===== config.mk =====
export PLATFORM = ihp-sg13g2
export DESIGN_NAME = alu_operand_sequencer_flat
export DESIGN_NICKNAME = d
export VERILOG_FILES = /design/src/rtl/alu_operand_sequencer_pkg.sv /design/src/rtl/alu_operand_sequencer_if.sv /design/src/rtl/alu_operand_sequencer_btn_debouncer.sv /design/src/rtl/alu_operand_sequencer.sv /design/src/flat_wrapper.sv
export SDC_FILE = /design/constraint.sdc
export NUM_CORES = 1
export LEC_CHECK = 0
export BUFFER_PORTS_ARGS = -buffer_cell sg13g2_buf_2
export CELL_PAD_IN_SITES_DETAIL_PLACEMENT = 0
export CELL_PAD_IN_SITES_GLOBAL_PLACEMENT = 1
export CORE_MARGIN = 22
export CORE_UTILIZATION = 50
export CTS_CLUSTER_SIZE = 4
export DETAILED_ROUTE_END_ITERATION = 6
export PLACE_DENSITY = 0.93
export SYNTH_ARGS = -nofsm -noshare
export SYNTH_HDL_FRONTEND = slang
export SYNTH_SLANG_ARGS = --single-unit

===== constraint.sdc =====
create_clock -name i_clock -period 3.6 [get_ports i_clock]
set_input_delay 0.72 -clock i_clock [delete_from_list [all_inputs] [get_ports i_clock]]
set_output_delay 0.72 -clock i_clock [all_outputs]
set_load 0.03 [all_outputs]

===== src/rtl/alu_operand_sequencer_pkg.sv =====
// ---------------------------------------------------------------------------
// alu_operand_sequencer_pkg
// Shared definitions for the ALU front-end controller: default widths, the
// FSM state encodings and the opcode values the ALU understands.
// No ports; imported by the sequencer, its debouncer, its interface and the
// testbench.
// ---------------------------------------------------------------------------
package alu_operand_sequencer_pkg;

  // Default operand/result and opcode widths for the board ALU
  localparam int NB_DATA_DEF   = 8;
  localparam int NB_OPCODE_DEF = 6;
  localparam int NB_STATE      = 3;

  // Sequencer states; encoding 3'd7 is unused and recovers to ST_WAIT_A
  localparam logic [NB_STATE-1:0] ST_WAIT_A   = 3'd0;
  localparam logic [NB_STATE-1:0] ST_WAIT_B   = 3'd1;
  localparam logic [NB_STATE-1:0] ST_WAIT_OP  = 3'd2;
  localparam logic [NB_STATE-1:0] ST_ISSUE    = 3'd3;
  localparam logic [NB_STATE-1:0] ST_WAIT_RES = 3'd4;
  localparam logic [NB_STATE-1:0] ST_DONE     = 3'd5;
  localparam logic [NB_STATE-1:0] ST_ERROR    = 3'd6;

  // ALU opcodes (MIPS funct-style encodings)
  localparam logic [NB_OPCODE_DEF-1:0] OP_ADD = 6'b100000;
  localparam logic [NB_OPCODE_DEF-1:0] OP_SUB = 6'b100010;
  localparam logic [NB_OPCODE_DEF-1:0] OP_AND = 6'b100100;
  localparam logic [NB_OPCODE_DEF-1:0] OP_OR  = 6'b100101;
  localparam logic [NB_OPCODE_DEF-1:0] OP_XOR = 6'b100110;
  localparam logic [NB_OPCODE_DEF-1:0] OP_NOR = 6'b100111;
  localparam logic [NB_OPCODE_DEF-1:0] OP_SRA = 6'b000011;
  localparam logic [NB_OPCODE_DEF-1:0] OP_SRL = 6'b000010;

endpackage


===== src/rtl/alu_operand_sequencer_if.sv =====
// ---------------------------------------------------------------------------
// alu_operand_sequencer_if
// Bus between the operand sequencer (master) and the ALU (slave).
//   o_first_operator   master->slave  operand A
//   o_second_operator  master->slave  operand B
//   o_opcode           master->slave  operation select
//   o_valid            master->slave  one-cycle issue strobe
//   i_result           slave->master  ALU result
//   i_result_valid     slave->master  result qualifier
// Signal names keep the sequencer's point of view.
// ---------------------------------------------------------------------------
interface alu_operand_sequencer_if
  import alu_operand_sequencer_pkg::*;
#(
  parameter int NB_DATA   = NB_DATA_DEF,
  parameter int NB_OPCODE = NB_OPCODE_DEF
) ();

  logic [NB_DATA-1:0]   o_first_operator;
  logic [NB_DATA-1:0]   o_second_operator;
  logic [NB_OPCODE-1:0] o_opcode;
  logic                 o_valid;
  logic [NB_DATA-1:0]   i_result;
  logic                 i_result_valid;

  // Sequencer side: drives operands and the strobe, receives the result
  modport master (
    output o_first_operator, o_second_operator, o_opcode, o_valid,
    input  i_result, i_result_valid
  );

  // ALU side: the mirror image
  modport slave (
    input  o_first_operator, o_second_operator, o_opcode, o_valid,
    output i_result, i_result_valid
  );

endinterface


===== src/rtl/alu_operand_sequencer_btn_debouncer.sv =====
// ---------------------------------------------------------------------------
// alu_operand_sequencer_btn_debouncer
// Synchronises one asynchronous push-button, qualifies its level after
// DEBOUNCE_CYCLES consecutive cycles of a differing synced value, and emits a
// one-cycle pulse on each accepted rising level.
//   i_clock  system clock
//   i_reset  synchronous active-high reset (clears synchroniser and counter)
//   i_btn    raw button, active-high, asynchronous
//   o_pulse  one-cycle pulse per accepted press
// ---------------------------------------------------------------------------
module alu_operand_sequencer_btn_debouncer #(
  parameter int DEBOUNCE_CYCLES = 1000000
) (
  input  logic i_clock,
  input  logic i_reset,
  input  logic i_btn,
  output logic o_pulse
);

  localparam int NB_CNT = (DEBOUNCE_CYCLES > 1) ? $clog2(DEBOUNCE_CYCLES) : 1;
  localparam logic [NB_CNT-1:0] CNT_LAST = NB_CNT'(DEBOUNCE_CYCLES - 1);

  logic              r_sync0;
  logic              r_sync1;
  logic              r_level;
  logic              r_pulse;
  logic [NB_CNT-1:0] r_count;

  // Two-flop synchroniser feeds a counter that only runs while the synced
  // value disagrees with the accepted level; any agreement (a bounce back)
  // restarts it. The pulse is raised on the same edge the level flips to 1,
  // so a held button can never produce a second pulse.
  always_ff @(posedge i_clock) begin
    if (i_reset) begin
      r_sync0 <= 1'b0;
      r_sync1 <= 1'b0;
      r_level <= 1'b0;
      r_pulse <= 1'b0;
      r_count <= '0;
    end else begin
      r_sync0 <= i_btn;
      r_sync1 <= r_sync0;
      r_pulse <= 1'b0;
      if (r_sync1 != r_level) begin
        if (r_count == CNT_LAST) begin
          r_level <= r_sync1;
          r_pulse <= r_sync1;
          r_count <= '0;
        end else begin
          r_count <= r_count + 1'b1;
        end
      end else begin
        r_count <= '0;
      end
    end
  end

  assign o_pulse = r_pulse;

endmodule


===== src/rtl/alu_operand_sequencer.sv =====
// ---------------------------------------------------------------------------
// alu_operand_sequencer
// Board front-end for the ALU: one load button steps the switches through
// operand A, operand B and opcode, then a one-cycle strobe is issued and the
// result is captured onto the LEDs. A clear button aborts from anywhere.
//   i_clock      system clock
//   i_reset      synchronous active-high reset
//   i_switch     board switches (asynchronous, sampled on the load pulse)
//   i_btn_load   load/advance button
//   i_btn_clear  clear button
//   io_alu       master side of the ALU bus (operands, opcode, strobe, result)
//   o_led        captured result, all ones after a result timeout
//   o_dbg_alu    {a_loaded, b_loaded, op_loaded}
//   o_state      current FSM state
//   o_error      result timeout flag
// ---------------------------------------------------------------------------
module alu_operand_sequencer
  import alu_operand_sequencer_pkg::*;
#(
  parameter int NB_DATA         = NB_DATA_DEF,
  parameter int NB_OPCODE       = NB_OPCODE_DEF,
  parameter int NB_DBG_LED      = 3,
  parameter int DEBOUNCE_CYCLES = 1000000,
  parameter int RESULT_TIMEOUT  = 16
) (
  input  logic                  i_clock,
  input  logic                  i_reset,
  input  logic [NB_DATA-1:0]    i_switch,
  input  logic                  i_btn_load,
  input  logic                  i_btn_clear,
  alu_operand_sequencer_if.master io_alu,
  output logic [NB_DATA-1:0]    o_led,
  output logic [NB_DBG_LED-1:0] o_dbg_alu,
  output logic [NB_STATE-1:0]   o_state,
  output logic                  o_error
);

  localparam int NB_TO = (RESULT_TIMEOUT > 1) ? $clog2(RESULT_TIMEOUT) : 1;
  localparam logic [NB_TO-1:0] TO_LAST = NB_TO'(RESULT_TIMEOUT - 1);

  logic                  w_loadPulse;
  logic                  w_clearPulse;
  logic [NB_STATE-1:0]   r_state;
  logic [NB_DATA-1:0]    r_firstOperator;
  logic [NB_DATA-1:0]    r_secondOperator;
  logic [NB_OPCODE-1:0]  r_opcode;
  logic                  r_valid;
  logic [NB_DATA-1:0]    r_led;
  logic [NB_DBG_LED-1:0] r_loaded;
  logic                  r_error;
  logic [NB_TO-1:0]      r_timeoutCnt;

  alu_operand_sequencer_btn_debouncer #(
    .DEBOUNCE_CYCLES(DEBOUNCE_CYCLES)
  ) u_load_debouncer (
    .i_clock(i_clock),
    .i_reset(i_reset),
    .i_btn  (i_btn_load),
    .o_pulse(w_loadPulse)
  );

  alu_operand_sequencer_btn_debouncer #(
    .DEBOUNCE_CYCLES(DEBOUNCE_CYCLES)
  ) u_clear_debouncer (
    .i_clock(i_clock),
    .i_reset(i_reset),
    .i_btn  (i_btn_clear),
    .o_pulse(w_clearPulse)
  );

  // Reset, a clear pulse and an unused state encoding all land in the same
  // place: every register zeroed and the FSM back in ST_WAIT_A. Clear is
  // checked ahead of the state case so it beats a coincident load pulse or
  // result strobe. The issue strobe is raised on the edge that enters
  // ST_ISSUE so that it is high for exactly that state's single cycle.
  always_ff @(posedge i_clock) begin
    if (i_reset || w_clearPulse || (r_state > ST_ERROR)) begin
      r_state          <= ST_WAIT_A;
      r_firstOperator  <= '0;
      r_secondOperator <= '0;
      r_opcode         <= '0;
      r_valid          <= 1'b0;
      r_led            <= '0;
      r_loaded         <= '0;
      r_error          <= 1'b0;
      r_timeoutCnt     <= '0;
    end else begin
      r_valid <= 1'b0;
      case (r_state)
        ST_WAIT_A: begin
          if (w_loadPulse) begin
            r_firstOperator <= i_switch;
            r_loaded[2]     <= 1'b1;
            r_state         <= ST_WAIT_B;
          end
        end
        ST_WAIT_B: begin
          if (w_loadPulse) begin
            r_secondOperator <= i_switch;
            r_loaded[1]      <= 1'b1;
            r_state          <= ST_WAIT_OP;
          end
        end
        ST_WAIT_OP: begin
          if (w_loadPulse) begin
            r_opcode    <= i_switch[NB_OPCODE-1:0];
            r_loaded[0] <= 1'b1;
            r_valid     <= 1'b1;
            r_state     <= ST_ISSUE;
          end
        end
        ST_ISSUE: begin
          r_timeoutCnt <= '0;
          if (io_alu.i_result_valid) begin
            r_led   <= io_alu.i_result;
            r_state <= ST_DONE;
          end else begin
            r_state <= ST_WAIT_RES;
          end
        end
        ST_WAIT_RES: begin
          if (io_alu.i_result_valid) begin
            r_led   <= io_alu.i_result;
            r_state <= ST_DONE;
          end else if (r_timeoutCnt == TO_LAST) begin
            r_error <= 1'b1;
            r_led   <= '1;
            r_state <= ST_ERROR;
          end else begin
            r_timeoutCnt <= r_timeoutCnt + 1'b1;
          end
        end
        ST_DONE: begin
          if (w_loadPulse) begin
            r_loaded <= '0;
            r_state  <= ST_WAIT_A;
          end
        end
        ST_ERROR: begin
          if (w_loadPulse) begin
            r_error  <= 1'b0;
            r_loaded <= '0;
            r_state  <= ST_WAIT_A;
          end
        end
        default: r_state <= ST_WAIT_A;
      endcase
    end
  end

  assign io_alu.o_first_operator  = r_firstOperator;
  assign io_alu.o_second_operator = r_secondOperator;
  assign io_alu.o_opcode          = r_opcode;
  assign io_alu.o_valid           = r_valid;
  assign o_led                    = r_led;
  assign o_dbg_alu                = r_loaded;
  assign o_state                  = r_state;
  assign o_error                  = r_error;

endmodule


===== src/flat_wrapper.sv =====
// flat-port wrapper written by rule: the top's interface ports become plain ports
module alu_operand_sequencer_flat import alu_operand_sequencer_pkg::*;
#(
  parameter int NB_DATA         = NB_DATA_DEF,
  parameter int NB_OPCODE       = NB_OPCODE_DEF,
  parameter int NB_DBG_LED      = 3,
  parameter int DEBOUNCE_CYCLES = 1000000,
  parameter int RESULT_TIMEOUT  = 16
)
  (i_clock, i_reset, i_switch, i_btn_load, i_btn_clear, o_led, o_dbg_alu, o_state, o_error, io_alu_o_first_operator, io_alu_o_second_operator, io_alu_o_opcode, io_alu_o_valid, io_alu_i_result, io_alu_i_result_valid);
  alu_operand_sequencer_if #(.NB_DATA(NB_DATA), .NB_OPCODE(NB_OPCODE)) io_alu_i ();
  input  logic i_clock;
  input  logic i_reset;
  input  logic [NB_DATA-1:0] i_switch;
  input  logic i_btn_load;
  input  logic i_btn_clear;
  output logic [NB_DATA-1:0] o_led;
  output logic [NB_DBG_LED-1:0] o_dbg_alu;
  output logic [NB_STATE-1:0] o_state;
  output logic o_error;
  output wire logic [$bits(io_alu_i.o_first_operator)-1:0] io_alu_o_first_operator;
  output wire logic [$bits(io_alu_i.o_second_operator)-1:0] io_alu_o_second_operator;
  output wire logic [$bits(io_alu_i.o_opcode)-1:0] io_alu_o_opcode;
  output wire logic [$bits(io_alu_i.o_valid)-1:0] io_alu_o_valid;
  input wire logic [$bits(io_alu_i.i_result)-1:0] io_alu_i_result;
  input wire logic [$bits(io_alu_i.i_result_valid)-1:0] io_alu_i_result_valid;
  assign io_alu_o_first_operator = io_alu_i.o_first_operator;
  assign io_alu_o_second_operator = io_alu_i.o_second_operator;
  assign io_alu_o_opcode = io_alu_i.o_opcode;
  assign io_alu_o_valid = io_alu_i.o_valid;
  assign io_alu_i.i_result = io_alu_i_result;
  assign io_alu_i.i_result_valid = io_alu_i_result_valid;
  alu_operand_sequencer #(.NB_DATA(NB_DATA), .NB_OPCODE(NB_OPCODE), .NB_DBG_LED(NB_DBG_LED), .DEBOUNCE_CYCLES(DEBOUNCE_CYCLES), .RESULT_TIMEOUT(RESULT_TIMEOUT)) u_core (.i_clock(i_clock), .i_reset(i_reset), .i_switch(i_switch), .i_btn_load(i_btn_load), .i_btn_clear(i_btn_clear), .io_alu(io_alu_i), .o_led(o_led), .o_dbg_alu(o_dbg_alu), .o_state(o_state), .o_error(o_error));
endmodule

===== ihp-sg13g2_excerpts/config.mk =====
# From ihp-sg13g2/config.mk (excerpt)
# A value set with ?= is a default, which the design's own settings replace.
export DONT_USE_CELLS += \
sg13g2_lgcp_1 \
sg13g2_sighold \
sg13g2_slgcp_1 \
sg13g2_dfrbp_2
export CORE_MARGIN ?= 17.5
export PLACE_DENSITY ?= 0.65
export MIN_ROUTING_LAYER    ?= Metal2
export MAX_ROUTING_LAYER    ?= Metal5

===== ihp-sg13g2_excerpts/tech.lef =====
# From ihp-sg13g2/lef/sg13g2_tech.lef (excerpt)
LAYER Metal1
  TYPE ROUTING ;
  DIRECTION HORIZONTAL ;
  PITCH 0.42 ;
  WIDTH 0.16 ;
END Metal1
LAYER Metal2
  TYPE ROUTING ;
  DIRECTION VERTICAL ;
  PITCH 0.48 ;
  WIDTH 0.20 ;
END Metal2
LAYER Metal3
  TYPE ROUTING ;
  DIRECTION HORIZONTAL ;
  PITCH 0.42 ;
  WIDTH 0.20 ;
END Metal3
LAYER Metal4
  TYPE ROUTING ;
  DIRECTION VERTICAL ;
  PITCH 0.48 ;
  WIDTH 0.20 ;
END Metal4
LAYER Metal5
  TYPE ROUTING ;
  DIRECTION HORIZONTAL ;
  PITCH 0.42 ;
  WIDTH 0.20 ;
END Metal5
# From ihp-sg13g2/lef/sg13g2_stdcell.lef (excerpt)
SITE CoreSite
  CLASS CORE ;
  SIZE 0.48 BY 3.78 ;
END CoreSite

===== ihp-sg13g2_excerpts/setRC.tcl =====
# From ihp-sg13g2/setRC.tcl (excerpt)
# kohm/um and pF/um, for estimates until the routed wires are extracted.
set_layer_rc -layer Metal2 -resistance 2.53519E-03 -capacitance 1.69121E-04
set_layer_rc -layer Metal3 -resistance 1.54329E-03 -capacitance 1.82832E-04
set_layer_rc -layer Metal4 -resistance 6.31424E-04 -capacitance 1.66454E-04
set_layer_rc -layer Metal5 -resistance 6.84051E-04 -capacitance 8.57431E-05
set_wire_rc -signal -resistance 2.07259E-03 -capacitance 1.73072E-04
set_wire_rc -clock -resistance 2.48603E-03 -capacitance 1.44812E-04

===== ihp-sg13g2_excerpts/cells.lib =====
/* An excerpt, not the whole library; the values are those that the flow read. Cells: for some kinds
   of gate, the type with the most instances after synthesis of run 1. It also covers part of the
   worst setup path after layout of run 1. Some of that path's arcs have their delay table, in full.
   Of an arc's conditions, only those that set its delay on the path are kept. Everything else is
   left out. */
/* ihp-sg13g2/lib/sg13g2_stdcell_typ_1p20V_25C.lib */
library (sg13g2_stdcell_typ_1p20V_25C) {
  delay_model : table_lookup;
  capacitive_load_unit (1,pf);
  leakage_power_unit : "1pW";
  time_unit : "1ns";
  voltage_unit : "1V";
  nom_temperature : 25;
  nom_voltage : 1.2;
  operating_conditions (sg13g2_stdcell_typ_1p20V_25C) {
    process : 1;
    temperature : 25;
    voltage : 1.2;
  }
  lu_table_template (TIMING_DELAY_7x7ds1) {
    variable_1 : input_net_transition;
    variable_2 : total_output_net_capacitance;
  }
  cell (sg13g2_a21o_1) {
    area : 12.7008;
    pin (X) {
      direction : "output";
      function : "((A1*A2)+B1)";
      timing () {
        related_pin : "A2";
        timing_sense : positive_unate;
        timing_type : combinational;
        when : "!B1";
        cell_rise (TIMING_DELAY_7x7ds1) {
          index_1 ("0.0186, 0.0966, 0.174, 0.3294, 0.6408, 1.263, 2.5074");
          index_2 ("0.001, 0.0234, 0.039, 0.0648, 0.108, 0.18, 0.3");
          values ( \
            "0.0846909, 0.155278, 0.199183, 0.271057, 0.390935, 0.59023, 0.922085", \
            "0.117911, 0.188922, 0.232824, 0.304773, 0.424575, 0.62442, 0.95584", \
            "0.142171, 0.214277, 0.258252, 0.330322, 0.450171, 0.649512, 0.981379", \
            "0.17877, 0.252846, 0.296815, 0.3688, 0.488619, 0.687889, 1.01985", \
            "0.232075, 0.311295, 0.355585, 0.427341, 0.546953, 0.74658, 1.07855", \
            "0.304253, 0.394796, 0.439326, 0.510855, 0.629981, 0.829792, 1.16153", \
            "0.400099, 0.509819, 0.556676, 0.629451, 0.749362, 0.949057, 1.28164" \
          );
        }
      }
    }
    pin (A1) {
      direction : "input";
      capacitance : 0.00271758;
    }
    pin (A2) {
      direction : "input";
      capacitance : 0.00280734;
    }
    pin (B1) {
      direction : "input";
      capacitance : 0.00263163;
    }
  }
  cell (sg13g2_a21oi_1) {
    area : 9.072;
    cell_leakage_power : 114.477;
    pin (Y) {
      direction : "output";
      function : "!((A1*A2)+B1)";
    }
    pin (A1) {
      direction : "input";
      capacitance : 0.00301392;
    }
    pin (A2) {
      direction : "input";
      capacitance : 0.00304949;
    }
    pin (B1) {
      direction : "input";
      capacitance : 0.00287829;
    }
  }
  cell (sg13g2_dfrbpq_1) {
    area : 48.9888;
    cell_leakage_power : 510.516;
    pin (Q) {
      direction : "output";
      function : "IQ";
    }
    pin (CLK) {
      direction : "input";
      capacitance : 0.00276968;
    }
    pin (D) {
      direction : "input";
      capacitance : 0.00141962;
    }
    pin (RESET_B) {
      direction : "input";
      capacitance : 0.00508666;
    }
    ff (IQ,IQN) {
      clear : "RESET_B'";
      clocked_on : "CLK";
      next_state : "D";
    }
  }
  cell (sg13g2_inv_1) {
    area : 5.4432;
    cell_leakage_power : 63.0032;
    pin (Y) {
      direction : "output";
      function : "!(A)";
      timing () {
        related_pin : "A";
        timing_sense : negative_unate;
        timing_type : combinational;
        cell_fall (TIMING_DELAY_7x7ds1) {
          index_1 ("0.0186, 0.0966, 0.174, 0.3294, 0.6408, 1.263, 2.5074");
          index_2 ("0.001, 0.0234, 0.039, 0.0648, 0.108, 0.18, 0.3");
          values ( \
            "0.0198838, 0.0721482, 0.106608, 0.163526, 0.258838, 0.417664, 0.68239", \
            "0.0396842, 0.11785, 0.155482, 0.21366, 0.309006, 0.467732, 0.732414", \
            "0.0504068, 0.151895, 0.196172, 0.259858, 0.357974, 0.517016, 0.781368", \
            "0.0639681, 0.20284, 0.259958, 0.33725, 0.447722, 0.613551, 0.87889", \
            "0.0825663, 0.278092, 0.355484, 0.457674, 0.59548, 0.788178, 1.07181", \
            "0.10692, 0.382434, 0.493138, 0.633677, 0.820791, 1.06594, 1.40599", \
            "0.138582, 0.518518, 0.678865, 0.883179, 1.1421, 1.4823, 1.92415" \
          );
        }
      }
    }
    pin (A) {
      direction : "input";
      capacitance : 0.00286745;
    }
  }
  cell (sg13g2_nand2_1) {
    area : 7.2576;
    cell_leakage_power : 81.2456;
    pin (Y) {
      direction : "output";
      function : "!(A*B)";
    }
    pin (A) {
      direction : "input";
      capacitance : 0.00288593;
    }
    pin (B) {
      direction : "input";
      capacitance : 0.00297812;
    }
  }
  cell (sg13g2_nor2_1) {
    area : 7.2576;
    cell_leakage_power : 82.9235;
    pin (Y) {
      direction : "output";
      function : "!(A+B)";
    }
    pin (A) {
      direction : "input";
      capacitance : 0.00304068;
    }
    pin (B) {
      direction : "input";
      capacitance : 0.00291906;
    }
  }
}

==> Use of the excerpt's cells after synthesis of run 1 <==
{ "synth_cells_by_type": {"columns": ["cell", "n", "area_um2"], "rows": [
  ["dfrbpq_1", 90, 4409.0],
  ["nand2_1", 50, 362.9],
  ["nor2_1", 33, 239.5],
  ["inv_1", 33, 179.6],
  ["a21oi_1", 32, 290.3],
  ["a21o_1", 3, 38.1],
  ["types not in the excerpt (27)", 228, 2625.4],
  ["total", 469, 8144.8]
]} }

==> Worst setup path after layout of run 1, arc by arc <==
Extracted parasitics: loads include the wires, and delays are computed at the effective capacitance, not at the whole load.
{ "layout_launch": {"path_type": "register to register", "launch_clk_at_ns": 0.3298} }
{ "layout_arcs": {"columns": ["cell", "arc", "edge_in_out", "wire_delay_in_ns", "input_transition_ns", "output_load_pF", "arc_delay_ns", "t_out_ns"], "rows": [
  ["dfrbpq_1", "CLK -> Q", "rise -> rise", 0.0000, 0.0349, 0.0332, 0.2565, 0.5863],
  ["inv_1", "A -> Y", "rise -> fall", 0.0004, 0.1400, 0.0278, 0.1485, 0.7352],
  ["nor2_1", "B -> Y", "fall -> rise", 0.0002, 0.1102, 0.0207, 0.1909, 0.9262],
  ["a21o_1", "A2 -> X", "rise -> rise", 0.0004, 0.1922, 0.0294, 0.2356, 1.1622],
  ["buf_1", "A -> X", "rise -> rise", 0.0002, 0.1285, 0.0392, 0.2018, 1.3642],
  ["buf_1", "A -> X", "rise -> rise", 0.0011, 0.1653, 0.0326, 0.1936, 1.5589],
  ["buf_1", "A -> X", "rise -> rise", 0.0002, 0.1388, 0.0326, 0.1864, 1.7456],
  ["a21oi_1", "B1 -> Y", "rise -> fall", 0.0000, 0.1388, 0.0058, 0.0695, 1.8151]
]} }
{ "layout_capture": {"arrival_ns": 1.8151, "required_ns": 3.8068, "setup_slack_ns": 1.9916} }

==> results of run 1 <==
==> Yosys cell counts <==
cell type  instances
nor4_1            15
nand3_1           14
nand2_1           50
nor3_2             2
buf_8              5
and3_1             3
a21o_1             3
nand4_1           15
a22oi_1            2
a21oi_1           32
buf_2             10
or3_1              1
tiehi              1
inv_1             33
nor2_2             1
nor2_1            33
nand2b_1           7
or2_1              3
mux2_1            11
or4_1              2
nor3_1            28
nor4_2             2
buf_1             21
xor2_1            11
and4_1             2
dfrbpq_1          90
buf_16             1
xnor2_1           23
nor2b_1           19
a221oi_1          11
and2_1             5
o21ai_1           11
nand3b_1           2
==> logic make-up (layout without fill, tap and decap cells) <==
family / Yosys count / count (layout) / share of synthesized area [%]
muxes: 11 / 11 / 2.45
DFF: 90 / 90 / 54.1
and+or+nand+nor: 204 / 204 / 22.6
other: 1 / 90 / 0.0891
buffers and inverters: 70 / 134 / 7.20
xor gates and xnor gates: 34 / 34 / 6.06
AOI/OAI and AO/OA: 59 / 59 / 7.48
==> sequential cells by signal, indices dropped and copies added (netlist names), 3 cells and up <==
signal,flops
u_core.o_dbg_alu,3
u_core.r_timeoutCnt,4
u_core.o_state,3
u_core.io_alu.o_first_operator,8
u_core.io_alu.o_second_operator,8
u_core.u_load_debouncer.r_count,20
u_core.o_led,8
u_core.u_clear_debouncer.r_count,20
u_core.io_alu.o_opcode,6
==> placed cells by master, fill, tap and decap left out <==
cell	count
buf_4	1
a221oi_1	11
tiehi	90
dfrbpq_1	90
a21oi_1	32
nand4_1	15
a22oi_1	2
or4_1	2
inv_1	39
nand2b_1	7
or2_1	3
a21o_1	3
nor2_2	1
nand3b_1	2
xnor2_1	23
and2_1	5
buf_1	20
nor2b_1	19
and4_1	2
nand2_1	50
buf_2	58
nand3_1	14
and3_1	3
or3_1	1
mux2_1	11
o21ai_1	11
nor4_2	2
nor2_1	33
nor4_1	15
nor3_1	28
buf_8	16
xor2_1	11
nor3_2	2
==> report_power, final <==
group / internal [mW] / switching (mW) / total [mW]
sequential: 1.36 / 0.00214 / 1.36
combinational: 0.0121 / 0.0268 / 0.0390
clock: 0.340 / 0.247 / 0.587
total: 1.71 / 0.276 / 1.99
==> worst min-delay path by stage <==
| stage | from | end | slack [ns] | cells after the start |
|---|---|---|---|---|
| after floorplan | u_core.u_clear_debouncer.r_sync0 | u_core.u_clear_debouncer.r_sync1 | 0.25 | 1 |
| after global placement | u_core.u_load_debouncer.r_sync0 | u_core.u_load_debouncer.r_sync1 | 0.25 | 1 |
| after detailed placement | u_core.u_load_debouncer.r_sync0 | u_core.u_load_debouncer.r_sync1 | 0.25 | 1 |
| after CTS | u_core.u_clear_debouncer.r_sync0 | u_core.u_clear_debouncer.r_sync1 | 0.26 | 1 |
| after global routing | u_core.u_clear_debouncer.r_sync0 | u_core.u_clear_debouncer.r_sync1 | 0.27 | 1 |
| final | u_core.u_clear_debouncer.r_sync0 | u_core.u_clear_debouncer.r_sync1 | 0.26 | 1 |
==> critical path: stages, from the launching register on <==
cell,delay [ns]
dfrbpq_1,0.26
inv_1,0.15
nor2_1,0.19
a21o_1,0.24
buf_1,0.20
buf_1,0.19
buf_1,0.19
a21oi_1,0.07
==> cell type report <==
type / instances / share of cell area, %
clock inverter: 6 / 0.344
timing repair buffer: 78 / 7.08
clock buffer: 17 / 4.13
multi-input combinational: 308 / 33.1
inverter: 33 / 1.89
sequential: 90 / 46.5
tie: 90 / 6.89
==> layer usage <==
layer / vias to the layer above / share of wire, % / global-route usage (%)
Metal4: 0 / 1.8 / 0
Metal1: 1863 / - / -
Metal3: 49 / 43 / 9.16
Metal2: 1470 / 55 / 16.8
Metal5: - / 0 / 0
==> flow_summary.yaml, run 1 <==
status:
  status: "complete, but fails checks"
  violations: "fanout limit"
critical_path:
  rr_endpoint: "u_core.io_alu.o_first_operator[3]"
  crit_path_max_fanout: 8
  regToRegStartpoint: "u_core.o_state[1]"
  rrSetupSlack_ns: 1.99
  startpoint_type: "flop"
  r2r_cells: 7
  path_class: "reg -> reg"
  endpoint: "u_core.io_alu.o_first_operator[3]"
  end_kind: "flop"
  required_ns: 3.81
  crit_arrival_ns: 1.82
  crit_path_start: "u_core.o_state[1]"
clock_tree:
  cts_tree: "built"
  cts_resized: 0
  clock_latency_ns: 0.33
  cts_htree_levels: 4
  numCtsBuffers: 17
  cts_max_path_buffers: 2
  cts-hold-fix-buffers: 0
  cts.sinks: 90
  clockRootBuffer: "buf_4"
  clk_pin_slew_ns: 0.04
  cts_setup_buffers: 0
placed_design:
  place_area_um2: 9060
  placedCellCount: 599
  place_worst_setup_slack_ns: 1.74
  dp_hpwl_um: 9980
  gp_congestion: 0.505
  numPortBuffers: 58
final_layout:
  fin_nets: 639
  fin_area_um2: 9480
  fin_util_pct: 59.7
  final_cells: 622
  seqCellArea_um2: 4410
  multi_input_area_um2: 3140
  syn_to_final_growth_pct: 16.4
  fillCellCount: 849
  num_antenna_cells: 0
  drive_above_1_share_pct: 12.9
timing:
  drv_fanout: 1
  fmax_mhz: 622
  post-route-period-util_pct: 44.7
  setup_tns_ns: 0
  finalHoldViolations: 0
  whs_ns: 0.258
  skew_ns: 0.00369
  worst_slew_pin_slew_ns: 0.379
  rsz0062_at_grt: "false"
  setup_violations: 0
  slew_headroom_pct: 84.9
  slew_violations: 0
  min_period_ns: 1.61
  setup_slack_ns: 1.99
power:
  power_leakage_nw: 438
  irDropWorstVdd_v: 0.00263
  total_power_mw: 1.99
  power_density_nw_per_um2: 209
detailed_routing:
  route.detailed.drc: 0
  drtAntennaViolNets: 0
  wl_um: 13100
  wl_metal2_um: 7250
  viasPerCell: 5.44
  wl_metal3_um: 5570
  wl_per_cell_um: 21.0
  firstDrtPassIters: 4
  wl_metal4_um: 239
  vias: 3382
  detail_route.iter0.violations: 165
floorplanning:
  initial_core_util_pct: 51.3
  io_pins: 59
  die_x_um: 172
  dieArea_um2: 29500
  coreArea_um2: 15900
  n_tap_cell: 0
  die_y_um: 172
  rows: 33
global_route:
  grt_max_degree: 17
  grtUsageTotal_pct: 6.25
  grt_pass1_vias: 3439
  grt_antenna_before_repair: 0
  grt_pass1_wl_um: 21000
  grt.overflow.total: 0
job:
  maxCapViolations: 0
yosys:
  syn-cell-area_um2: 8140
  synth_seq_cells: 90
  synthTopCellsByArea: "dfrbpq_1 (54%), nand2_1 (4.5%), xnor2_1 (4.1%)"
  synth_top_area_cell: "dfrbpq_1"
  synth_warnings: 1
  syn_avg_cell_area_um2: 17.4
  ys_types: 33
  ys_seq_area_share_pct: 54.1
  syn_inst: 469
  synth_top_area_share_pct: 54.1
min_path:
  hp-class: "reg -> reg"
Note: power is estimated with default switching activity, not from simulation.
==> run 2, diff against run 1 <==
Settings changed: ABC_AREA set to 1, CORE_UTILIZATION 50 to 45, PLACE_DENSITY 0.93 to 0.87.
Clock period 3.6 ns to 1.5 ns, I/O delays scaled along.
==> flow_summary.yaml, run 2 <==
status:
  status: "complete, but fails checks"
  violations: "fanout limit, setup timing"
yosys:
  syn-cell-area_um2: 7360
  synthTopCellsByCount: "dfrbpq_1 (90), inv_1 (89), nor2_1 (60), nor3_1 (40), a21oi_1 (35)"
  ys_types: 29
  syn_avg_cell_area_um2: 16.3
  synth_top_area_share_pct: 59.9
  ys_seq_area_share_pct: 59.9
  synth_seq_cells: 90
  synthFlopType: "dfrbpq_1"
  synth_warnings: 1
  syn_inst: 452
  synthMostInstantiatedCell: "dfrbpq_1"
  synthTopCellsByArea: "dfrbpq_1 (60%), inv_1 (6.6%), nor2_1 (5.9%)"
  synth_top_area_cell: "dfrbpq_1"
critical_path:
  path_class: "reg -> reg"
  crit_top_cell: "nor3_2"
  slowest_delay_ns: 0.20
  startpoint_type: "flop"
  crit_path_max_fanout: 5
  end_kind: "flop"
  cp_cell_sequence: "nand2_2 > nor3_2 > nand4_1 > nor3_2 > nand3_1 > nor3_2 > nand3_1 > nor3_2 > buf_1 > o21ai_1 > nor2_1"
  slowest_stage: "dfrbpq_1"
  crit_arrival_ns: 1.78
  required_ns: 1.72
timing:
  worst_slew_pin_slew_ns: 0.346
  setup_slack_ns: -0.0580
  rsz0062_at_grt: "true"
  skew_ns: 0.00413
  fmax_mhz: 642
  slew_headroom_pct: 86.2
  drv_fanout: 1
  slew_violations: 0
  post-route-period-util_pct: 104
  setup_violations: 7
  min_period_ns: 1.56
  finalHoldViolations: 0
  setup_tns_ns: -0.277
floorplanning:
  n_tap_cell: 0
  die_x_um: 172
  die_y_um: 172
  initial_core_util_pct: 46.2
  dieArea_um2: 29500
  io_pins: 59
  coreArea_um2: 15900
  rows: 33
final_layout:
  fin_util_pct: 59.3
  layout_commonest_cell: "inv_1"
  final_cells: 675
  drive_above_1_share_pct: 17.3
  fillCellCount: 884
  final_cell_mix: "inv_1 (92), tiehi (90), dfrbpq_1 (86)"
  num_antenna_cells: 0
  top_regs: "u_core.u_clear_debouncer.r_count: 20 flops, u_core.u_load_debouncer.r_count: 20 flops"
  fin_nets: 683
  fin_area_um2: 9440
  syn_to_final_growth_pct: 28.2
placed_design:
  place_area_um2: 8700
  gp_congestion: 0.478
  numPortBuffers: 58
  dp_hpwl_um: 9010
  placedCellCount: 621
global_route:
  grt_pass1_wl_um: 19400
  grt_max_degree: 17
  grtUsageTotal_pct: 5.78
  grt_antenna_before_repair: 0
  grt_pass1_vias: 3394
  grt.overflow.total: 0
detailed_routing:
  wl_metal3_um: 5220
  viasPerCell: 4.91
  firstDrtPassIters: 4
  wl_um: 12200
  detail_route.iter0.violations: 103
  route.detailed.drc: 0
  wl_per_cell_um: 18.1
  wl_metal4_um: 78
  vias: 3316
  wl_metal2_um: 6930
  drtAntennaViolNets: 0
power:
  seq_power_share_pct: 65.9
  p_sw_share_pct: 15.5
  clkPwrFrac_pct: 29.9
  total_power_mw: 5.02
  p_switching_mw: 0.778
  p_int_mw: 4.24
  pwr-share-comb_pct: 4.1
  irDropWorstVdd_v: 0.00529
  power_leakage_nw: 442
  power_density_nw_per_um2: 532
clock_tree:
  cts.sinks: 90
  clk_pin_slew_ns: 0.04
  cts_htree_levels: 4
  clockRootBuffer: "buf_4"
  cts_tree: "built"
  numCtsBuffers: 17
  cts-hold-fix-buffers: 0
  clock_latency_ns: 0.34
  cts_max_path_buffers: 2
job:
  maxCapViolations: 0
min_path:
  hp-class: "in -> reg"
## run 2: metal layers
layer	up-vias	GRT usage, %	share of wire (%)
Metal3	32	9.05	43
Metal1	1878	-	-
Metal2	1406	14.7	57
Metal4	0	0	0.64
Metal5	-	0	0
## run 2: final timing paths
path / startpoint / to / slack, ns / cells after the start
worst max-delay path: u_core.u_clear_debouncer.r_count[1] / u_core.u_clear_debouncer.r_count[17] / -0.06 / 11
worst min-delay path: i_btn_load / u_core.u_load_debouncer.r_sync0 / 0.11 / 2
worst max register to register: u_core.u_clear_debouncer.r_count[1] / u_core.u_clear_debouncer.r_count[17] / -0.06 / 11
worst min register to register: u_core.u_clear_debouncer.r_sync0 / u_core.u_clear_debouncer.r_sync1 / 0.26 / 1
## run 2: worst max-delay path: cells and delay by family (launching register included)
kind            cells  cell delay [ns]
compound gates      1             0.06
buf+inv             1             0.12
simple gates        9             1.07
flops               1             0.20
## run 2: stage by stage
stage	hold WS (ns)	setup slack, ns
after floorplan	0.246	-0.0725
after detailed placement	0.253	-0.00126
final	0.112	-0.0580
after global routing	0.0835	-0.213
after global placement	0.249	0.0536
after CTS	0.0989	-0.00866
## run 2: cells by family after synthesis
logic type,count (synthesis),share of synthesized area (%)
compound gates,77,10.1
xor+xnor,2,0.394
buf+inv,102,8.01
flops,90,59.9
other cells,1,0.0986
simple gates,180,21.5
## run 2: what timing repair did
action | in CTS | in global routing
setup buffers | 15 | 12
pin swaps | 1 | 8
resized for setup | 1 | 21
endpoints found under the setup margin | 4 | 24
## run 2: area by class of cell
class	instances	area (um^2)	share of cell area, %
Multi-Input combinational cell	259	2420	25.6
Tie cell	90	653	6.92
Inverter	91	519	5.50
Sequential cell	90	4420	46.8
Clock buffer	26	457	4.84
Clock inverter	6	32.7	0.346
Timing Repair Buffer	113	945	10.0
## run 2: power groups by stage
stage | Clock, mW | Sequential, mW | Combinational (mW)
2_1_floorplan | 0 | 3.37 | 0.105
3_3_place_gp | 0 | 3.34 | 0.199
3_5_place_dp | 0 | 3.35 | 0.202
4_1_cts | 1.54 | 3.31 | 0.204
5_1_grt | 1.63 | 3.31 | 0.237
6_report | 1.50 | 3.31 | 0.208
==> run 3, diff against run 2 <==
Settings changed: PLACE_DENSITY 0.87 to unset, PLACE_DENSITY_LB_ADDON set to 0.05, RECOVER_POWER set to 50.
==> flow_summary.yaml, run 3 (synthesis gave the netlist of run 2 again) <==
final_layout:
  fillCellCount: 918
  final_cells: 662
  drive_above_1_share_pct: 9.37
  fin_nets: 670
  syn_to_final_growth_pct: 25.0
  num_antenna_cells: 0
  layout_commonest_cell: "inv_1"
  top_regs: "u_core.u_clear_debouncer.r_count: 20 flops, u_core.u_load_debouncer.r_count: 20 flops"
  final_cell_mix: "inv_1 (95), tiehi (90), buf_1 (88)"
min_path:
  hp-class: "in -> reg"
  whs_path_depth: 2
  hold_end: "u_core.u_clear_debouncer.r_sync0"
  hold_start: "i_btn_clear"
floorplanning:
  initial_core_util_pct: 46.2
  dieArea_um2: 29500
  n_tap_cell: 0
  die_y_um: 172
  die_x_um: 172
  coreArea_um2: 15900
  rows: 33
  io_pins: 59
global_route:
  grt_pass1_vias: 3372
  grtUsageTotal_pct: 5.76
  grt.overflow.total: 0
  grt_pass1_wl_um: 19300
  grt_max_degree: 17
  grt_antenna_before_repair: 0
critical_path:
  slowest_delay_ns: 0.19
  path_class: "reg -> reg"
  regToRegStartpoint: "u_core.u_load_debouncer.r_count[0]"
  end_kind: "flop"
  r2r_cells: 12
  crit_arrival_ns: 1.75
  crit_top_cell: "nor3_2"
  startpoint_type: "flop"
  crit_path_max_fanout: 3
  cp_cell_sequence: "nand2_1 > nor3_2 > nand4_1 > nor3_2 > nand3_1 > nor3_2 > nand3_1 > buf_1 > nor2_2 > and2_1 > nor2_2 > nor3_2"
  required_ns: 1.71
  rr_endpoint: "u_core.u_load_debouncer.r_count[17]"
  rrSetupSlack_ns: -0.04
  slowest_stage: "dfrbpq_1"
timing:
  fmax_mhz: 651
  drv_fanout: 1
  slew_headroom_pct: 86.8
  min_period_ns: 1.54
  setup_tns_ns: -0.0671
  finalHoldViolations: 0
  worst_slew_pin_slew_ns: 0.332
  slew_violations: 0
  setup_violations: 3
  rsz0062_at_grt: "true"
  post-route-period-util_pct: 102
  setup_slack_ns: -0.0367
  whs_ns: 0.107
  skew_ns: 0.00469
detailed_routing:
  detail_route.iter0.violations: 129
  wl_metal3_um: 5230
  firstDrtPassIters: 4
  wl_um: 11600
  drtAntennaViolNets: 0
  wl_per_cell_um: 17.6
  vias: 3198
  viasPerCell: 4.83
  wl_metal2_um: 6350
  route.detailed.drc: 0
  highest_layer: "Metal4"
  wl_metal4_um: 51
clock_tree:
  cts_tree: "built"
  cts.sinks: 90
  clk_pin_slew_ns: 0.04
  cts_htree_levels: 4
  cts_max_path_buffers: 2
  clockRootBuffer: "buf_4"
  clock_latency_ns: 0.34
  numCtsBuffers: 17
status:
  violations: "fanout limit, setup timing"
  status: "complete, but fails checks"
placed_design:
  placedCellCount: 620
  numPortBuffers: 58
  gp_congestion: 0.481
  dp_hpwl_um: 9120
power:
  p_int_mw: 4.23
  clkPwrFrac_pct: 30.0
  power_density_nw_per_um2: 544
  p_switching_mw: 0.777
  irDropWorstVdd_v: 0.00932
  p_sw_share_pct: 15.5
  pwr-share-comb_pct: 3.9
  power_leakage_nw: 448
  seq_power_share_pct: 66.0
job:
  maxCapViolations: 0
==> run 3: cell count changes in the layout (fill, tap and decap cells not counted) <==
cell / change
buf_4: -2
nor3_1: +3
nor3_2: -3
nand2_2: -3
dfrbpq_1: +1
inv_2: -2
dfrbpq_2: -1
inv_4: -1
nor2_1: +3
nand2_1: +3
buf_1: +29
buf_2: -40
nor2_2: -3
inv_1: +3
==> run 3: layout make-up <==
cell class                      count  area [um^2]  area share, %
Sequential cell                    90         4410           48.0
Multi-Input combinational cell    259         2370           25.8
Timing Repair Buffer              100          764           8.30
Tie cell                           90          653           7.10
Inverter                           91          510           5.54
Clock buffer                       26          457           4.97
Clock inverter                      6         32.7          0.355
==> run 3: routing by layer <==
layer,vias to the layer above,global-route usage (%)
Metal5,-,0
Metal4,0,0
Metal3,10,9.11
Metal2,1336,14.6
Metal1,1852,-
==> run 3: timing repair <==
| item | in CTS | in global routing |
|---|---|---|
| gates resized for setup | 1 | 5 |
| pin swaps | 1 | 5 |
| setup endpoints to repair | 3 | 14 |
| setup buffers | 1 | 9 |
| hold buffers | 0 | 0 |
| hold endpoints to repair | 0 | 0 |
==> run 3: how the worst max path moves through the flow <==
stage	from	endpoint	slack (ns)	depth (start not counted)
3_3_place_gp	u_core.u_load_debouncer.r_count[0]	u_core.u_load_debouncer.r_count[19]	0.05	11
4_1_cts	u_core.u_load_debouncer.r_count[0]	u_core.u_load_debouncer.r_count[19]	-0.03	11
3_5_place_dp	u_core.u_load_debouncer.r_count[0]	u_core.u_load_debouncer.r_count[19]	-0.01	11
6_report	u_core.u_load_debouncer.r_count[0]	u_core.u_load_debouncer.r_count[17]	-0.04	12
5_1_grt	u_core.u_load_debouncer.r_count[0]	u_core.u_load_debouncer.r_count[17]	-0.19	12
2_1_floorplan	u_core.u_load_debouncer.r_count[2]	u_core.u_load_debouncer.r_count[19]	-0.07	11
==> run 3: power by group through the flow <==
stage	clock network, mW	logic (mW)	registers, mW
global route	1.66	0.225	3.31
CTS	1.56	0.202	3.31
floorplan	0	0.105	3.37
global placement	0	0.201	3.35
finish	1.51	0.196	3.31
detailed placement	0	0.201	3.35
==> run 3: stage by stage <==
| step | total power, mW | setup WS [ns] | instance area [um^2] | utilization, % |
|---|---|---|---|---|
| final | 5.01 | -0.0367 | 9200 | 57.8 |
| after global routing | 5.19 | -0.193 | 9200 | 57.8 |
| after CTS | 5.07 | -0.0265 | 9200 | 57.7 |
| after detailed placement | 3.55 | -0.0102 | 8690 | 54.6 |
| after global placement | 3.55 | 0.0495 | 8690 | 54.6 |
| after floorplan | 3.47 | -0.0725 | 8010 | - |
==> run 3: worst max-delay path: cells and delay by family, from the launching register on <==
family / cells / cell delay (ns)
buf+inv: 1 / 0.11
flops: 1 / 0.19
simple gates: 11 / 1.09
